This design was run with modified .lib files in place of the original ASAP7 PDK's. Gate delays, capacitances and power were changed (see the excerpt below), so these are not the results of the original ASAP7. The PDK's .lef, .gds and wire RC files are unchanged.

## src/rtl/atm_keypad_entry.sv

```systemverilog
`default_nettype none
// ============================================================================
//  Module   : atm_keypad_entry
//  Purpose  : Turns single-key strobes into PIN digits, a binary amount and
//             OKAY/CANCEL pulses for the downstream ATM transaction FSM.
//  Revision : 1.0  initial release
// ============================================================================
module atm_keypad_entry #(
    parameter int TIMEOUT_CYCLES = 1000,
    parameter int AMOUNT_DIGITS  = 9
) (
    input  logic        CLK,
    input  logic        RESET,
    input  logic        KEY_VALID,
    input  logic [3:0]  KEY_CODE,
    input  logic        MODE,
    output logic [3:0]  PIN0,
    output logic [3:0]  PIN1,
    output logic [3:0]  PIN2,
    output logic [3:0]  PIN3,
    output logic [31:0] AMOUNT,
    output logic [3:0]  DIGIT_COUNT,
    output logic        OKAY,
    output logic        CANCEL
);

    localparam logic [1:0]  S_EMPTY      = 2'd0;
    localparam logic [1:0]  S_ENTRY      = 2'd1;
    localparam logic [1:0]  S_DONE       = 2'd2;
    localparam logic [3:0]  C_KEY_CLEAR  = 4'hA;
    localparam logic [3:0]  C_KEY_ENTER  = 4'hB;
    localparam logic [3:0]  C_KEY_CANCEL = 4'hC;
    localparam logic [3:0]  C_PIN_LEN    = 4'd4;
    localparam logic [3:0]  C_AMT_MAX    = 4'(AMOUNT_DIGITS);
    localparam logic [31:0] C_IDLE_LAST  = 32'(TIMEOUT_CYCLES - 1);

    logic [1:0]  r_state;
    logic        r_mode_q;
    logic [3:0]  r_pin [4];
    logic [31:0] r_amount;
    logic [3:0]  r_count;
    logic        r_okay;
    logic        r_cancel;
    logic [31:0] r_idle_cnt;

    logic        w_mode_chg;
    logic        w_key;
    logic        w_is_digit;
    logic        w_timeout;
    logic        w_clear;
    logic        w_store;
    logic        w_room;
    logic [3:0]  w_base_count;
    logic [31:0] w_base_amount;
    logic [31:0] w_amount_next;

    assign w_mode_chg = (MODE != r_mode_q);
    assign w_key      = KEY_VALID && !w_mode_chg;
    assign w_is_digit = (KEY_CODE <= 4'd9);
    assign w_timeout  = !w_mode_chg && !KEY_VALID && (r_state == S_ENTRY) &&
                        (r_idle_cnt == C_IDLE_LAST);

    // A digit in DONE starts a fresh entry, so it builds on a cleared buffer.
    assign w_base_count  = (r_state == S_DONE) ? 4'd0  : r_count;
    assign w_base_amount = (r_state == S_DONE) ? 32'd0 : r_amount;
    assign w_amount_next = w_base_amount * 32'd10 + {28'd0, KEY_CODE};
    assign w_room        = r_mode_q ? (w_base_count < C_AMT_MAX)
                                    : (w_base_count < C_PIN_LEN);

    assign w_clear = w_mode_chg || w_timeout ||
                     (w_key && (r_state != S_EMPTY) &&
                      ((KEY_CODE == C_KEY_CLEAR) || (KEY_CODE == C_KEY_CANCEL) ||
                       (w_is_digit && (r_state == S_DONE))));
    assign w_store = w_key && w_is_digit && w_room;

    always_ff @(posedge CLK) begin
        if (RESET) begin
            r_state    <= S_EMPTY;
            r_mode_q   <= 1'b0;
            for (int i = 0; i < 4; i++) r_pin[i] <= 4'd0;
            r_amount   <= 32'd0;
            r_count    <= 4'd0;
            r_okay     <= 1'b0;
            r_cancel   <= 1'b0;
            r_idle_cnt <= 32'd0;
        end else begin
            r_okay   <= 1'b0;
            r_cancel <= 1'b0;

            if (w_clear) begin
                for (int i = 0; i < 4; i++) r_pin[i] <= 4'd0;
                r_amount <= 32'd0;
                r_count  <= 4'd0;
            end
            if (w_store) begin
                if (r_mode_q) r_amount <= w_amount_next;
                else          r_pin[w_base_count[1:0]] <= KEY_CODE;
                r_count <= w_base_count + 4'd1;
            end

            if (w_mode_chg || KEY_VALID || (r_state != S_ENTRY) || w_timeout)
                r_idle_cnt <= 32'd0;
            else
                r_idle_cnt <= r_idle_cnt + 32'd1;

            if (w_mode_chg) begin
                r_mode_q <= MODE;
                r_state  <= S_EMPTY;
            end else if (KEY_VALID) begin
                case (r_state)
                    S_EMPTY: begin
                        if (w_is_digit)                    r_state  <= S_ENTRY;
                        else if (KEY_CODE == C_KEY_CANCEL) r_cancel <= 1'b1;
                    end
                    S_ENTRY: begin
                        if (KEY_CODE == C_KEY_CLEAR) begin
                            r_state <= S_EMPTY;
                        end else if (KEY_CODE == C_KEY_CANCEL) begin
                            r_cancel <= 1'b1;
                            r_state  <= S_EMPTY;
                        end else if ((KEY_CODE == C_KEY_ENTER) &&
                                     (r_mode_q || (r_count == C_PIN_LEN))) begin
                            r_okay  <= 1'b1;
                            r_state <= S_DONE;
                        end
                    end
                    S_DONE: begin
                        if (w_is_digit) begin
                            r_state <= S_ENTRY;
                        end else if (KEY_CODE == C_KEY_ENTER) begin
                            r_okay <= 1'b1;
                        end else if (KEY_CODE == C_KEY_CANCEL) begin
                            r_cancel <= 1'b1;
                            r_state  <= S_EMPTY;
                        end else if (KEY_CODE == C_KEY_CLEAR) begin
                            r_state <= S_EMPTY;
                        end
                    end
                    default: r_state <= S_EMPTY;
                endcase
            end else if (w_timeout) begin
                r_cancel <= 1'b1;
                r_state  <= S_EMPTY;
            end
        end
    end

    assign PIN0        = r_pin[0];
    assign PIN1        = r_pin[1];
    assign PIN2        = r_pin[2];
    assign PIN3        = r_pin[3];
    assign AMOUNT      = r_amount;
    assign DIGIT_COUNT = r_count;
    assign OKAY        = r_okay;
    assign CANCEL      = r_cancel;

endmodule
`default_nettype wire

```

## config.mk

```make
export PLATFORM = asap7
export DESIGN_NAME = atm_keypad_entry
export DESIGN_NICKNAME = d
export VERILOG_FILES = /design/src/rtl/atm_keypad_entry.sv
export SDC_FILE = /design/constraint.sdc
export NUM_CORES = 1
export LEC_CHECK = 0
export ABC_CLOCK_PERIOD_IN_PS = 455
export BC_NLDM_LIB_FILES = /design/modified/asap7sc7p5t_AO_RVT_FF_nldm_211120.lib /design/modified/asap7sc7p5t_INVBUF_RVT_FF_nldm_220122.lib /design/modified/asap7sc7p5t_OA_RVT_FF_nldm_211120.lib /design/modified/asap7sc7p5t_SIMPLE_RVT_FF_nldm_211120.lib /design/modified/asap7sc7p5t_SEQ_RVT_FF_nldm_220123.lib
export CORE_ASPECT_RATIO = 0.9
export CORE_UTILIZATION = 45
export CORNER = BC
export CTS_CLUSTER_DIAMETER = 20
export DETAILED_ROUTE_END_ITERATION = 10
export DONT_BUFFER_PORTS = 1
export SYNTH_ARGS = -nofsm -noshare
export SYNTH_HDL_FRONTEND = slang
export SYNTH_SLANG_ARGS = --single-unit
```

## constraint.sdc

```tcl
# times in ps, capacitances in fF
create_clock -name CLK -period 455 [get_ports CLK]
set_clock_uncertainty 5 [all_clocks]
set_input_delay 68.25 -clock CLK [delete_from_list [all_inputs] [get_ports CLK]]
set_output_delay 68.25 -clock CLK [all_outputs]
set_load 0.5 [all_outputs]
```

## asap7_excerpts/config.mk

```make
# Excerpt of asap7/config.mk
# The design's config.mk overrides what is set with ?=.
export DONT_USE_CELLS          = *x1p*_ASAP7* *xp*_ASAP7*
export DONT_USE_CELLS          += SDF* ICG*
export MIN_ROUTING_LAYER       ?= M2
export MIN_CLK_ROUTING_LAYER   ?= M4
export MAX_ROUTING_LAYER       ?= M7
```

## asap7_excerpts/tech.lef

```lef
# Excerpt of asap7/lef/asap7_tech_1x_201209.lef
LAYER M2
  TYPE ROUTING ;
  DIRECTION HORIZONTAL ;
  WIDTH 0.018 ;
  PITCH 0.045 0.036 ;
END M2
LAYER M3
  TYPE ROUTING ;
  DIRECTION VERTICAL ;
  PITCH 0.036 ;
  WIDTH 0.018 ;
END M3
LAYER M4
  TYPE ROUTING ;
  DIRECTION HORIZONTAL ;
  PITCH 0.048 ;
  WIDTH 0.024 ;
END M4
LAYER M5
  TYPE ROUTING ;
  DIRECTION VERTICAL ;
  PITCH 0.048 ;
  WIDTH 0.024 ;
END M5
LAYER M6
  TYPE ROUTING ;
  DIRECTION HORIZONTAL ;
  PITCH 0.064 ;
  WIDTH 0.032 ;
END M6
LAYER M7
  TYPE ROUTING ;
  DIRECTION VERTICAL ;
  PITCH 0.064 ;
  WIDTH 0.032 ;
  TYPE ROUTING ;
  DIRECTION VERTICAL ;
END M7
# Excerpt of asap7/lef/asap7sc7p5t_28_R_1x_220121a.lef
SITE asap7sc7p5t
  CLASS CORE ;
  SIZE 0.054 BY 0.270 ;
END asap7sc7p5t
```

## asap7_excerpts/setRC.tcl

```tcl
# Excerpt of asap7/setRC.tcl
# kohm/um and fF/um, for estimates until the routed wires are extracted.
set_layer_rc -layer M2 -resistance 4.62311E-02 -capacitance 1.84542E-01
set_layer_rc -layer M3 -resistance 3.63251E-02 -capacitance 1.53955E-01
set_layer_rc -layer M4 -resistance 2.03083E-02 -capacitance 1.89434E-01
set_layer_rc -layer M5 -resistance 1.93005E-02 -capacitance 1.71593E-01
set_layer_rc -layer M6 -resistance 1.18619E-02 -capacitance 1.76146E-01
set_layer_rc -layer M7 -resistance 1.25311E-02 -capacitance 1.47030E-01
set_wire_rc -signal -resistance 3.23151E-02 -capacitance 1.73323E-01
set_wire_rc -clock -resistance 5.13971E-02 -capacitance 1.44549E-01
```

## asap7_excerpts/modified/cells.lib

```liberty
/* modified .lib: these are not the original PDK's values */
/* Excerpt of the modified library that the flow read. Cells: for some kinds of gate, the type with
   the most instances after synthesis of the first run. It also covers part of the worst setup path
   after layout of the first run. Some of that path's arcs have their delay table, with only the
   index points near the path's slews and loads. Where several tables fit an arc's edges, the
   slowest sets its delay; tables that set no delay on this path are left out. Further tables are
   examples, with their first few index points only. Units and nominal conditions, the same in each
   file, are given once. Other cells, attributes and tables are omitted. */
/* /design/modified/asap7sc7p5t_AO_RVT_FF_nldm_211120.lib (modified) */
library (asap7sc7p5t_AO_RVT_FF_nldm_211120) {
  delay_model : table_lookup;
  capacitive_load_unit (1,ff);
  leakage_power_unit : "1pW";
  time_unit : "1ps";
  voltage_unit : "1V";
  input_threshold_pct_fall : 50;
  input_threshold_pct_rise : 50;
  nom_voltage : 0.77;
  output_threshold_pct_fall : 50;
  output_threshold_pct_rise : 50;
  slew_lower_threshold_pct_fall : 10;
  slew_lower_threshold_pct_rise : 10;
  slew_upper_threshold_pct_fall : 90;
  slew_upper_threshold_pct_rise : 90;
  lu_table_template (delay_template_7x7_x1) {
    variable_1 : input_net_transition;
    variable_2 : total_output_net_capacitance;
  }
  cell (AO211x2_ASAP7_75t_R) {
    area : 0.23328;
    pin (Y) {
      direction : output;
      function : "(A1 * A2) + (B) + (C)";
      timing () {
        related_pin : "C";
        timing_sense : positive_unate;
        timing_type : combinational;
        when : "(A1 * !A2 * !B)";
        cell_fall (delay_template_7x7_x1) {
          index_1 ("10, 20, 40");
          index_2 ("1.44, 2.88, 5.76");
          values ( \
            "15.5131, 17.7335, 21.4663", \
            "17.9178, 20.1241, 23.7887", \
            "21.3376, 23.6172, 27.3722" \
          );
        }
      }
    }
    pin (A1) {
      direction : input;
      capacitance : 0.99904;
    }
    pin (A2) {
      direction : input;
      capacitance : 0.946684;
    }
    pin (B) {
      direction : input;
      capacitance : 0.903784;
    }
    pin (C) {
      direction : input;
      capacitance : 0.944065;
    }
  }
  cell (AO21x1_ASAP7_75t_R) {
    area : 0.08748;
    leakage_power () {
      value : 123.843;
    }
    pin (Y) {
      direction : output;
      function : "(A1 * A2) + (B)";
    }
    pin (A1) {
      direction : input;
      capacitance : 0.620008;
    }
    pin (A2) {
      direction : input;
      capacitance : 0.634173;
    }
    pin (B) {
      direction : input;
      capacitance : 0.634463;
    }
  }
}
/* /design/modified/asap7sc7p5t_INVBUF_RVT_FF_nldm_220122.lib (modified) */
library (asap7sc7p5t_INVBUF_RVT_FF_nldm_211120) {
  lu_table_template (delay_template_7x7_x1) {
    variable_1 : input_net_transition;
    variable_2 : total_output_net_capacitance;
  }
  cell (BUFx2_ASAP7_75t_R) {
    area : 0.0729;
    leakage_power () {
      value : 91.3275;
    }
    pin (Y) {
      direction : output;
      function : "A";
      timing () {
        related_pin : "A";
        timing_sense : positive_unate;
        timing_type : combinational;
        cell_rise (delay_template_7x7_x1) {
          index_1 ("5, 10");
          index_2 ("1.44, 2.88");
          values ( \
            "11.8064, 13.9341", \
            "13.225, 15.3473" \
          );
        }
      }
    }
    pin (A) {
      direction : input;
      capacitance : 0.657828;
    }
  }
  cell (INVx1_ASAP7_75t_R) {
    area : 0.04374;
    leakage_power () {
      value : 36.8563;
    }
    pin (Y) {
      direction : output;
      function : "!A";
      timing () {
        related_pin : "A";
        timing_sense : negative_unate;
        timing_type : combinational;
        cell_rise (delay_template_7x7_x1) {
          index_1 ("40, 80");
          index_2 ("1.44, 2.88");
          values ( \
            "12.7705, 17.7958", \
            "17.2559, 23.9546" \
          );
        }
      }
    }
    pin (A) {
      direction : input;
      capacitance : 0.69739;
    }
  }
}
/* /design/modified/asap7sc7p5t_OA_RVT_FF_nldm_211120.lib (modified) */
library (asap7sc7p5t_OA_RVT_FF_nldm_211120) {
  lu_table_template (delay_template_7x7_x1) {
    variable_1 : input_net_transition;
    variable_2 : total_output_net_capacitance;
  }
  cell (OA21x2_ASAP7_75t_R) {
    area : 0.10206;
    leakage_power () {
      value : 242.706;
    }
    pin (Y) {
      direction : output;
      function : "(A1 * B) + (A2 * B)";
      timing () {
        related_pin : "A1";
        timing_sense : positive_unate;
        timing_type : combinational;
        cell_rise (delay_template_7x7_x1) {
          index_1 ("5, 10, 20");
          index_2 ("1.44, 2.88");
          values ( \
            "8.52125, 9.89998", \
            "9.31748, 10.6965", \
            "10.8441, 12.2089" \
          );
        }
      }
    }
    pin (A1) {
      direction : input;
      capacitance : 0.735845;
    }
    pin (A2) {
      direction : input;
      capacitance : 0.771703;
    }
    pin (B) {
      direction : input;
      capacitance : 0.757222;
    }
  }
}
/* /design/modified/asap7sc7p5t_SIMPLE_RVT_FF_nldm_211120.lib (modified) */
library (asap7sc7p5t_SIMPLE_RVT_FF_nldm_250407) {
  lu_table_template (delay_template_7x7) {
    variable_1 : input_net_transition;
    variable_2 : total_output_net_capacitance;
  }
  power_lut_template (power_template_7x7) {
    variable_1 : input_transition_time;
    variable_2 : total_output_net_capacitance;
  }
  cell (AND2x4_ASAP7_75t_R) {
    area : 0.1458;
    pin (Y) {
      direction : output;
      function : "(A * B)";
      timing () {
        related_pin : "B";
        timing_sense : positive_unate;
        timing_type : combinational;
        cell_rise (delay_template_7x7) {
          index_1 ("40, 80");
          index_2 ("2.88, 5.76");
          values ( \
            "16.5054, 18.4626", \
            "19.8674, 21.8434" \
          );
        }
      }
    }
    pin (A) {
      direction : input;
      capacitance : 1.15086;
    }
    pin (B) {
      direction : input;
      capacitance : 1.10905;
    }
  }
  cell (AND3x1_ASAP7_75t_R) {
    area : 0.08748;
    cell_leakage_power : 67.7064;
    leakage_power () {
      value : 67.7064;
    }
    pin (Y) {
      direction : output;
      function : "(A * B * C)";
    }
    pin (A) {
      direction : input;
      capacitance : 0.666388;
    }
    pin (B) {
      direction : input;
      capacitance : 0.624696;
    }
    pin (C) {
      direction : input;
      capacitance : 0.658325;
    }
  }
  cell (FAx1_ASAP7_75t_R) {
    area : 0.20412;
    pin (CON) {
      direction : output;
      function : "(!A * !B) + (!A * !CI) + (!B * !CI)";
      timing () {
        related_pin : "A";
        timing_sense : negative_unate;
        timing_type : combinational;
        when : "(B * !CI)";
        cell_rise (delay_template_7x7) {
          index_1 ("5, 10, 20, 40");
          index_2 ("1.44, 2.88, 5.76");
          values ( \
            "18.1825, 25.8088, 40.9686", \
            "19.5769, 27.2257, 42.4115", \
            "22.1036, 29.7718, 44.9944", \
            "26.5132, 34.6509, 49.9254" \
          );
        }
      }
    }
    pin (SN) {
      direction : output;
      function : "(A * B * !CI) + (A * !B * CI) + (!A * B * CI) + (!A * !B * !CI)";
    }
    pin (A) {
      direction : input;
      capacitance : 1.87982;
    }
    pin (B) {
      direction : input;
      capacitance : 2.06262;
    }
    pin (CI) {
      direction : input;
      capacitance : 1.51919;
    }
  }
  cell (MAJx2_ASAP7_75t_R) {
    area : 0.13122;
    cell_leakage_power : 222.403;
    leakage_power () {
      value : 222.403;
    }
    pin (Y) {
      direction : output;
      function : "(A * B) + (A * C) + (B * C)";
    }
    pin (A) {
      direction : input;
      capacitance : 0.607282;
    }
    pin (B) {
      direction : input;
      capacitance : 1.15064;
    }
    pin (C) {
      direction : input;
      capacitance : 0.990895;
    }
  }
  cell (NAND2x1_ASAP7_75t_R) {
    area : 0.08748;
    cell_leakage_power : 149.697;
    leakage_power () {
      value : 149.697;
    }
    pin (Y) {
      direction : output;
      function : "(!A) + (!B)";
    }
    pin (A) {
      direction : input;
      capacitance : 1.0574;
    }
    pin (B) {
      direction : input;
      capacitance : 1.05894;
    }
  }
  cell (NAND3x1_ASAP7_75t_R) {
    area : 0.16038;
    pin (Y) {
      direction : output;
      function : "(!A) + (!B) + (!C)";
      timing () {
        related_pin : "A";
        timing_sense : negative_unate;
        timing_type : combinational;
        cell_fall (delay_template_7x7) {
          index_1 ("10, 20");
          index_2 ("1.44, 2.88, 5.76");
          values ( \
            "7.60034, 10.2947, 15.5718", \
            "9.27378, 12.6959, 18.2467" \
          );
        }
      }
    }
    pin (A) {
      direction : input;
      capacitance : 1.39227;
    }
    pin (B) {
      direction : input;
      capacitance : 1.35432;
    }
    pin (C) {
      direction : input;
      capacitance : 1.30674;
    }
  }
  cell (NOR2x1_ASAP7_75t_R) {
    area : 0.08748;
    cell_leakage_power : 63.3046;
    leakage_power () {
      value : 63.3046;
    }
    pin (Y) {
      direction : output;
      function : "(!A * !B)";
    }
    pin (A) {
      direction : input;
      capacitance : 1.15481;
    }
    pin (B) {
      direction : input;
      capacitance : 1.17044;
    }
  }
  cell (NOR3x2_ASAP7_75t_R) {
    area : 0.2916;
    pin (Y) {
      direction : output;
      function : "(!A * !B * !C)";
      timing () {
        related_pin : "C";
        timing_sense : negative_unate;
        timing_type : combinational;
        cell_rise (delay_template_7x7) {
          index_1 ("10, 20, 40");
          index_2 ("1.44, 2.88, 5.76");
          values ( \
            "7.1235, 8.53491, 11.2692", \
            "8.19432, 9.74347, 12.6249", \
            "9.54929, 11.3087, 14.5052" \
          );
        }
      }
    }
    pin (A) {
      direction : input;
      capacitance : 3.0745;
    }
    pin (B) {
      direction : input;
      capacitance : 3.00557;
    }
    pin (C) {
      direction : input;
      capacitance : 2.78979;
    }
  }
  cell (OR3x1_ASAP7_75t_R) {
    area : 0.08748;
    cell_leakage_power : 117.947;
    leakage_power () {
      value : 117.947;
    }
    pin (Y) {
      direction : output;
      function : "(A) + (B) + (C)";
      internal_power () {
        related_pin : "C";
        rise_power (power_template_7x7) {
          index_1 ("5, 10, 20");
          index_2 ("0.72, 1.44");
          values ( \
            "0.32079, 0.331288", \
            "0.312804, 0.321152", \
            "0.305313, 0.312778" \
          );
        }
      }
    }
    pin (A) {
      direction : input;
      capacitance : 0.732138;
    }
    pin (B) {
      direction : input;
      capacitance : 0.686769;
    }
    pin (C) {
      direction : input;
      capacitance : 0.72382;
    }
  }
  cell (OR4x2_ASAP7_75t_R) {
    area : 0.11664;
    pin (Y) {
      direction : output;
      function : "(A) + (B) + (C) + (D)";
      timing () {
        related_pin : "A";
        timing_sense : positive_unate;
        timing_type : combinational;
        cell_fall (delay_template_7x7) {
          index_1 ("5, 10");
          index_2 ("5.76, 11.52");
          values ( \
            "21.4998, 26.5575", \
            "22.1059, 27.1753" \
          );
        }
      }
    }
    pin (A) {
      direction : input;
      capacitance : 0.735787;
    }
    pin (B) {
      direction : input;
      capacitance : 0.687646;
    }
    pin (C) {
      direction : input;
      capacitance : 0.685085;
    }
    pin (D) {
      direction : input;
      capacitance : 0.705281;
    }
  }
  cell (XNOR2x2_ASAP7_75t_R) {
    area : 0.16038;
    cell_leakage_power : 165.171;
    leakage_power () {
      value : 165.171;
    }
    pin (Y) {
      direction : output;
      function : "(A * B) + (!A * !B)";
      timing () {
        related_pin : "A";
        timing_sense : non_unate;
        timing_type : combinational;
        cell_rise (delay_template_7x7) {
          index_1 ("5, 10");
          index_2 ("1.44, 2.88");
          values ( \
            "11.1971, 12.4215", \
            "11.821, 13.0483" \
          );
        }
      }
      internal_power () {
        related_pin : "B";
        rise_power (power_template_7x7) {
          index_1 ("5, 10, 20");
          index_2 ("1.44, 2.88, 5.76");
          values ( \
            "1.38376, 1.4056, 1.42413", \
            "1.37054, 1.39107, 1.41074", \
            "1.36253, 1.38347, 1.40332" \
          );
        }
      }
    }
    pin (A) {
      direction : input;
      capacitance : 0.930726;
    }
    pin (B) {
      direction : input;
      capacitance : 0.872332;
    }
  }
}
/* /design/modified/asap7sc7p5t_SEQ_RVT_FF_nldm_220123.lib (modified) */
library (asap7sc7p5t_SEQ_RVT_FF_nldm_220123) {
  lu_table_template (delay_template_7x7) {
    variable_1 : input_net_transition;
    variable_2 : total_output_net_capacitance;
  }
  power_lut_template (passive_power_template_7x1) {
    variable_1 : input_transition_time;
  }
  cell (DFFHQNx1_ASAP7_75t_R) {
    area : 0.2916;
    leakage_power () {
      value : 275.777;
    }
    pin (QN) {
      direction : output;
      function : "IQN";
      timing () {
        related_pin : "CLK";
        timing_sense : non_unate;
        timing_type : rising_edge;
        cell_fall (delay_template_7x7) {
          index_1 ("20, 40, 80");
          index_2 ("2.88, 5.76, 11.52");
          values ( \
            "43.5147, 51.9335, 65.987", \
            "47.2386, 55.6572, 69.7008", \
            "52.1507, 60.5768, 74.6051" \
          );
        }
      }
    }
    pin (CLK) {
      direction : input;
      capacitance : 0.668173;
      internal_power () {
        when : "(!D * !QN)";
        fall_power (passive_power_template_7x1) {
          index_1 ("5, 10");
          values ( \
            "0.547454, 0.543034" \
          );
        }
      }
    }
    pin (D) {
      direction : input;
      capacitance : 0.795328;
    }
    ff (IQN,IQNN) {
      clocked_on : "CLK";
      next_state : "!D";
    }
  }
}
```

# results with the modified .lib
# The excerpt's cells in the synthesized netlist of the first run
# synth_cells_by_type
cell_type,n,total_area_um2
OR3x1,92,8.048
DFFHQNx1,89,25.952
INVx1,78,3.412
XNOR2x2,73,11.708
NOR2x1,70,6.124
AND3x1,65,5.686
AO21x1,61,5.336
BUFx2,50,3.645
NAND2x1,41,3.587
OA21x2,39,3.980
NAND3x1,15,2.406
MAJx2,14,1.837
AO211x2,7,1.633
FAx1,3,0.612
NOR3x2,1,0.292
AND2x4,1,0.146
OR4x2,1,0.117
types not in the excerpt (29),340,39.745
total,1040,124.265

# Worst setup path after layout of the first run, arc by arc
# Loads are pin plus wire capacitance. Wire resistance can move a delay away from a plain table lookup.
# layout_path_start
path_kind,register to register
launch_clock_arrival_ps,48.3
# layout_arcs
cell_type,pins,edges,wire_delay_in_ps,in_slew_ps,fanout,load_fF,arc_delay_ps,t_out_ps
DFFHQNx1,CLK -> QN,rise -> fall,0.0,24.1,6,5.16,50.7,99.0
INVx2,A -> Y,fall -> rise,0.4,35.3,18,16.58,28.2,127.7
AND2x4,B -> Y,rise -> rise,1.6,48.0,2,2.00,16.6,145.8
NOR2x1,A -> Y,rise -> fall,0.1,6.2,1,1.99,7.3,153.3
FAx1,A -> CON,fall -> rise,0.1,10.1,6,5.51,40.8,194.2
FAx1,CON -> SN,rise -> fall,0.0,80.1,2,2.51,29.4,223.6
INVx1,A -> Y,fall -> rise,0.2,54.2,1,1.50,14.5,238.3
NAND3x1,A -> Y,rise -> fall,0.1,17.8,3,3.41,13.1,251.5
OR4x1,D -> Y,fall -> fall,0.2,32.2,3,2.76,21.4,273.1
AO211x2,C -> Y,fall -> fall,0.3,12.4,2,1.68,16.4,289.8
OR4x2,A -> Y,fall -> fall,0.1,7.8,5,6.26,21.8,311.7
NOR3x2,C -> Y,fall -> rise,1.2,15.9,5,4.65,10.8,323.7
AND5x2,E -> Y,rise -> rise,0.2,14.6,8,6.99,29.6,353.5
AND4x1,B -> Y,rise -> rise,1.4,23.4,3,3.08,24.6,379.5
AND5x1,D -> Y,rise -> rise,0.1,19.0,1,0.74,23.9,403.5
OR3x1,C -> Y,rise -> rise,0.0,9.4,1,0.86,7.4,410.9
# layout_path_end
t_arrival_ps,411.0
t_required_ps,492.1
path_slack_ps,81.1

# results with the modified .lib
==> results.md, run 1 <==
- Status: completed
- Max-slew violation count: 0
- Routed wire length: 2.75 mm
- # diodes: 0
- Initial Util: 0.455
- Int Pwr: 0.000297 W
- Max Buffers Root-to-Sink: 2
- Setup tns final: 0 ps
- CP Class: flop to flop
- Worst path slowest cell: FAx1
- First-pass GRT wire length: 4.26 mm
- Sw Share: 0.379
- Synth unique cells: between 40 and 50
- Final #Nets: 1003
- Syn-to-layout area delta: 1.33%
- Gr ovfl total: 0
- Min-delay worst type: input port to flop
- Final Setup Violations: 0
- PD cells: 3800 nW/um^2
- Final HPWL from detailed placement: 2.06 mm
- Antenna Nets Post-Route: 0
- CP cell instances: INVx2, AND2x4, NOR2x1, FAx1, INVx1, NAND3x1, OR4x1, AO211x2, OR4x2, NOR3x2, AND5x2, AND4x1, AND5x1, OR3x1
- Row cnt: 58
- Share of cells above drive strength 1: 0.294
- Routed wl M4: 208 microns
- Critical path's largest stage delay: 70 ps
- Cell Area, Synth: 124 sq um
- Worst hold margin: 13.0 ps
- Post-synthesis cell count: 1040
- Minimum clock period: 374 ps
- Worst skew pair latency: 50 ps
- Clk slew on worst S/H paths: 25 ps
- Drt wl/cell: 2.47 microns
- Largest net degree at the start of global routing: 59
- Via count: about 9300
- # clock sinks: 89
- Sw power: between 0.00015 and 0.0002 W
- Final-report hold violation count: 0
- GPL Wtd Cong: 0.575
- Fill cell count: 1481
- DRC: 0
- Pleak: between 100 and 150 nW
- Pre-antenna DRT Iters: 4
- Combinational share of power: 0.080
- Via density: between 8 and 9
- Max Clk Rate: roughly 2700 MHz
- Post-layout util: 0.461
- Post-CTS setup buffer count: 0
- Post-Syn Area per Cell: 0.119 sq um
- Reg power frac: 0.467
- Startpoint Class: flop
- Max transition margin: 0.531
- Initial DRC count: 282
- Seq/Total Area, Yosys: 0.209
- Vias in the first global route: between 8000 and 9000
- Buffers on Ports: 0
- Clock group share of total power: 0.453
- Tot Pwr: 0.000478 W
- Die width: slightly below 20 microns
- CTS tree: built
- Overall Global Routing Usage: 0.0942
- Post-synth net total: 1051
- CTS Hold Bufs: 0
- CTS H-Tree Depth: 3
- M3 Routed Length: 1.32 mm
- RSZ-0062 raised after global routing: no
- Post-CTS Resized: 0
- Die height: 17.8 microns
- Core box area: 273 sq um
- Root Driver: BUFx4
- CP max FO: 18
- M2 WL: 1.18 mm
- Slew @ Worst Pin: 150 ps
- Setup crit end kind: flop
- Die area: between 300 and 400 sq um
- Cts bufs inserted: 9
- #FFs+latches synth: 89
- Synthesis Warnings: 1
- I/O pin count: 62
- Arrival time at the worst endpoint: 411 ps
- Max-cap violations: 0
- Final Cycle Share: 0.822
- Peak supply drop: around 1.9 mV
- WP data required: 492 ps
-- cells in the mapped netlist (all sizes together) --
cell type  count  area (sq um)
AOI22          3         0.437
AND4          19          1.94
INV           80          3.53
OR2           28          2.45
OR5           13          1.52
OR4           19          1.95
NOR2          70          6.12
BUF           62          4.78
DFFHQN        89          26.0
OAI21         26          3.03
XOR2          23          3.69
OA211         16          1.87
AND5           8          1.11
NAND2         42          3.73
AO32          32          3.73
AO31           2         0.467
AO22           2         0.262
AND3          65          5.69
XNOR2         77          12.4
NOR3          11          1.90
OA221          1         0.233
OA31           3         0.656
OA22           1         0.146
AO221         11          1.60
AND2          60          5.31
AO21          62          5.44
FA             3         0.612
OR3           92          8.05
AOI211         7          1.22
AOI21         33          3.85
AO211          7          1.63
MAJ           14          1.84
OAI22          5         0.729
OA21          39          3.98
NAND3         15          2.41
-- power groups by stage --
stage	combinational (W)	clock [W]	sequential, W
after detailed placement	0.0000383	0	0.000232
after CTS	0.0000384	0.000221	0.000223
after global routing	0.0000402	0.000229	0.000224
after global placement	0.0000384	0	0.000232
final	0.0000383	0.000217	0.000223
after floorplan	0.0000390	0	0.000232
-- routing by layer --
layer,track usage,share of wire,up-vias
M2,0.233,0.43,5183
M6,0,0,0
M1,-,-,3593
M4,0.0219,0.076,55
M5,0.0137,0.015,0
M3,0.188,0.48,443
M7,0,0,-
-- path summary, 6_finish.rpt --
check | startpoint | to | slack (ps) | depth (start not counted)
setup / recovery | r_state[1]$_SDFFE_PP0P_ | AMOUNT[29]$_SDFF_PP0_ | 81 | 14
hold / removal | KEY_CODE[3] | r_pin[1][3]$_SDFFCE_PN0P_ | 13 | 1
setup reg to reg | r_state[1]$_SDFFE_PP0P_ | AMOUNT[29]$_SDFF_PP0_ | 81 | 14
hold reg to reg | r_idle_cnt[30]$_SDFF_PP0_ | r_idle_cnt[30]$_SDFF_PP0_ | 35 | 1
-- cell usage in the layout, fill, tap and decap left out, drive strengths merged, types with 5 or more instances in the layout --
cell,synthesis,final
OR3,92,92
DFFHQN,89,89
INV,80,82
XNOR2,77,77
NOR2,70,70
AND3,65,65
AO21,62,62
AND2,60,60
NAND2,42,42
OA21,39,39
AOI21,33,33
AO32,32,32
OR2,28,28
OAI21,26,26
XOR2,23,23
AND4,19,19
OR4,19,19
OA211,16,16
NAND3,15,15
MAJ,14,14
OR5,13,13
BUF,62,12
AO221,11,11
NOR3,11,11
AND5,8,8
AOI211,7,7
AO211,7,7
OAI22,5,5
CKINVDC,0,5
-- cell type report --
class,count,area (sq um),share of cell area
Sequential cell,89,26.0,0.206
Inverter,80,3.53,0.0280
Clock inverter,7,1.87,0.0148
Tap cell,116,3.38,0.0269
Clock buffer,9,0.919,0.00730
Multi-Input combinational cell,809,90.0,0.715
Timing Repair Buffer,3,0.262,0.00208
-- flip-flops by register name, indices dropped and copies added, names as in the netlist --
| register | count |
|---|---|
| OKAY | 1 |
| r_mode_q | 1 |
| r_idle_cnt | 32 |
| DIGIT_COUNT | 4 |
| r_state | 2 |
| r_pin | 16 |
| AMOUNT | 32 |
| CANCEL | 1 |
-- kinds of logic after synthesis --
family	share of synthesized area
compound gates	0.236
xor+xnor	0.130
fa+ha+maj	0.0197
buf+inv	0.0669
flops	0.209
simple gates	0.339
-- worst max-delay path, delay by kind of cell, from the launching register on --
kind | cells | cell delay [ps]
DFF | 1 | 51
and+or+nand+nor | 10 | 177
AOI/OAI and AO/OA | 1 | 16
adders and majority gates | 1 | 70
buffers and inverters | 2 | 43
-- per-stage QoR --
| step | std cells | setup WS, ps | instance area, sq um |
|---|---|---|---|
| 6_report | 1113 | 81.1 | 126 |
| 2_1_floorplan | 1040 | 20.8 | 124 |
| 3_5_place_dp | 1097 | 83.0 | 123 |
| 3_3_place_gp | 1097 | 86.5 | 123 |
| 4_1_cts | 1113 | 84.3 | 126 |
| 5_1_grt | 1113 | 69.7 | 126 |
No activity file was read; power rests on OpenSTA's default activity.
==> inputs of run 2 (changes only) <==
Settings changed: ABC_CLOCK_PERIOD_IN_PS 455 to 340.
Clock period 455 ps to 340 ps, I/O delays scaled along.
# results with the modified .lib
==> run 2 against run 1 <==
Effect of this change:
- count of clock-buffer cells in the layout rose by 1
- cell area rose by 1.7%
- sequential cell count did not move
- critical path depth did not move
- combinational power rose by 61%
- hold slack got worse by 9.5 ps
- first-iteration DRC count fell by 34%
- utilization rose by 0.77 points
- routed wire length rose by 2.7%
- fmax rose by 17%
- sequential power rose by 34%
- largest cell class unchanged
==> results.md, run 2 (synthesis results as in run 1) <==
- I/O pin count: 62
- Overall Global Routing Usage: 0.0959
- Sw power: 0.000235 W
- Arrival time at the worst endpoint: 358 ps
- Clock group share of total power: 0.434
- Reg power frac: 0.469
- Via count: around 9400
- Share of cells above drive strength 1: 0.315
- Max-slew violation count: 0
- Status: completed
- DRC: 0
- Max Clk Rate: 3120 MHz
- Vias in the first global route: between 8000 and 9000
- Min-delay worst type: input port to flop
- CP max FO: 19
- Worst hold margin: between 3 and 4 ps
- Combinational share of power: 0.097
- Gr ovfl total: 0
- Die height: approximately 18 microns
- CTS H-Tree Depth: 3
- Routed wl M4: 233 microns
- Int Pwr: 0.000400 W
- Critical path's largest stage delay: 53 ps
- Cts bufs inserted: 9
- Largest net degree at the start of global routing: 59
- Initial Util: 0.455
- Post-CTS setup buffer count: 0
- Clk slew on worst S/H paths: 28 ps
- Initial DRC count: ~190
- Non-filler cells, final: 1144
- CP Buf/Inv Count: 2
- Pre-antenna DRT Iters: 4
- Root Driver: BUFx4
- Drt wl/cell: 2.47 microns
- Routed wire length: between 2 and 3 mm
- Dpl cells: approximately 1100
- CP cell instances: BUFx6f, AND2x4, NOR2x1, FAx1, INVx1, NAND3x1, OR4x1, AO211x2, OR4x2, NOR3x2, AND5x2, AND4x1, AND5x1, OR3x1
- Max-cap violations: 0
- RSZ-0062 raised after global routing: no
- Max Buffers Root-to-Sink: 2
- Final Cycle Share: 0.942
- Startpoint Class: flop
- M3 Routed Length: 1.37 mm
- Delay-heaviest family, CP: simple AND/OR/NAND/NOR gates
- Die width: 19.5 microns
- GPL Wtd Cong: 0.567
- Post-route cell area: 128 sq um
- Syn-to-layout area delta: 3.02%
- Worst path slowest cell: FAx1
- Die area: roughly 350 sq um
- Buffers on Ports: 0
- Most frequent cells in the layout: OR3x1, DFFHQNx1, INVx1
- Sw Share: 0.370
- Final HPWL from detailed placement: 2.09 mm
- # diodes: 0
- WP data required: 378 ps
- CP Class: flop to flop
- Fill cell count: 1479
- Final-report hold violation count: 0
- Slew @ Worst Pin: 135 ps
- Row cnt: 58
- Max transition margin: 0.577
- Pleak: 130 nW
- Via density: 8.21
- Tot Pwr: approximately 0.00063 W
- Peak supply drop: about 2.5 mV
- Minimum clock period: about 320 ps
- Post-layout util: 0.469
- Final Setup Violations: 0
- Post-placement cell area: 125 sq um
- First-pass GRT wire length: 4.36 mm
- # clock sinks: just under 90
- Setup crit end kind: flop
- M2 WL: 1.18 mm
- Commonest non-fill, non-tap cell in the layout: OR3x1
- CTS tree: built
- PD cells: 4960 nW/um^2
- Antenna Nets Post-Route: 0
- Final #Nets: 1034
- Worst skew pair latency: between 50 and 60 ps
- Core box area: 273 sq um
-- run 2: cell count changes in the layout (fill, tap and decap cells not counted), sizes merged --
cell,before,now
CKINVDC,5,2
BUF,12,44
INV,82,84
-- run 2: timing repair --
item                      in CTS  in global routing
hold buffers                   8                  1
hold endpoints to repair      35                  1
gates resized for setup        0                  0
-- run 2: path summary, 6_finish.rpt --
kind / start / endpoint / slack, ps / cells past startpoint
setup / recovery: r_state[0]$_SDFFE_PP0P_ / AMOUNT[29]$_SDFF_PP0_ / 20 / 14
hold / removal: MODE / r_mode_q$_SDFFE_PP0P_ / 4 / 2
setup reg to reg: r_state[0]$_SDFFE_PP0P_ / AMOUNT[29]$_SDFF_PP0_ / 20 / 14
hold reg to reg: r_idle_cnt[30]$_SDFF_PP0_ / r_idle_cnt[30]$_SDFF_PP0_ / 34 / 1
-- run 2: metal layers --
metal | vias up | track usage | share of wire
M1 | 3655 | - | -
M2 | 5238 | 0.234 | 0.42
M4 | 54 | 0.0251 | 0.083
M7 | - | 0 | 0
M3 | 442 | 0.193 | 0.49
M5 | 0 | 0.0127 | 0.014
M6 | 0 | 0 | 0
-- run 2: layout make-up --
cell class / count / area (sq um) / area share
Multi-Input combinational cell: 809 / 90.1 / 0.704
Clock buffer: 10 / 1.02 / 0.00797
Inverter: 80 / 3.53 / 0.0276
Sequential cell: 89 / 26.0 / 0.203
Tap cell: 116 / 3.38 / 0.0264
Timing Repair Buffer: 34 / 3.02 / 0.0236
Clock inverter: 6 / 1.05 / 0.00820
-- run 2: power groups by stage --
stage / combinational (W) / sequential [W] / clock (W)
finish: 0.0000615 / 0.000298 / 0.000275
global route: 0.0000642 / 0.000298 / 0.000289
CTS: 0.0000611 / 0.000298 / 0.000280
detailed placement: 0.0000556 / 0.000310 / 0
global placement: 0.0000557 / 0.000310 / 0
floorplan: 0.0000551 / 0.000310 / 0
-- run 2: stage by stage --
step	setup WS, ps	TNS [ps]
4_1_cts	19.1	0
3_5_place_dp	16.7	0
6_report	19.6	0
2_1_floorplan	-46.2	-578
5_1_grt	4.29	0
3_3_place_gp	17.8	0
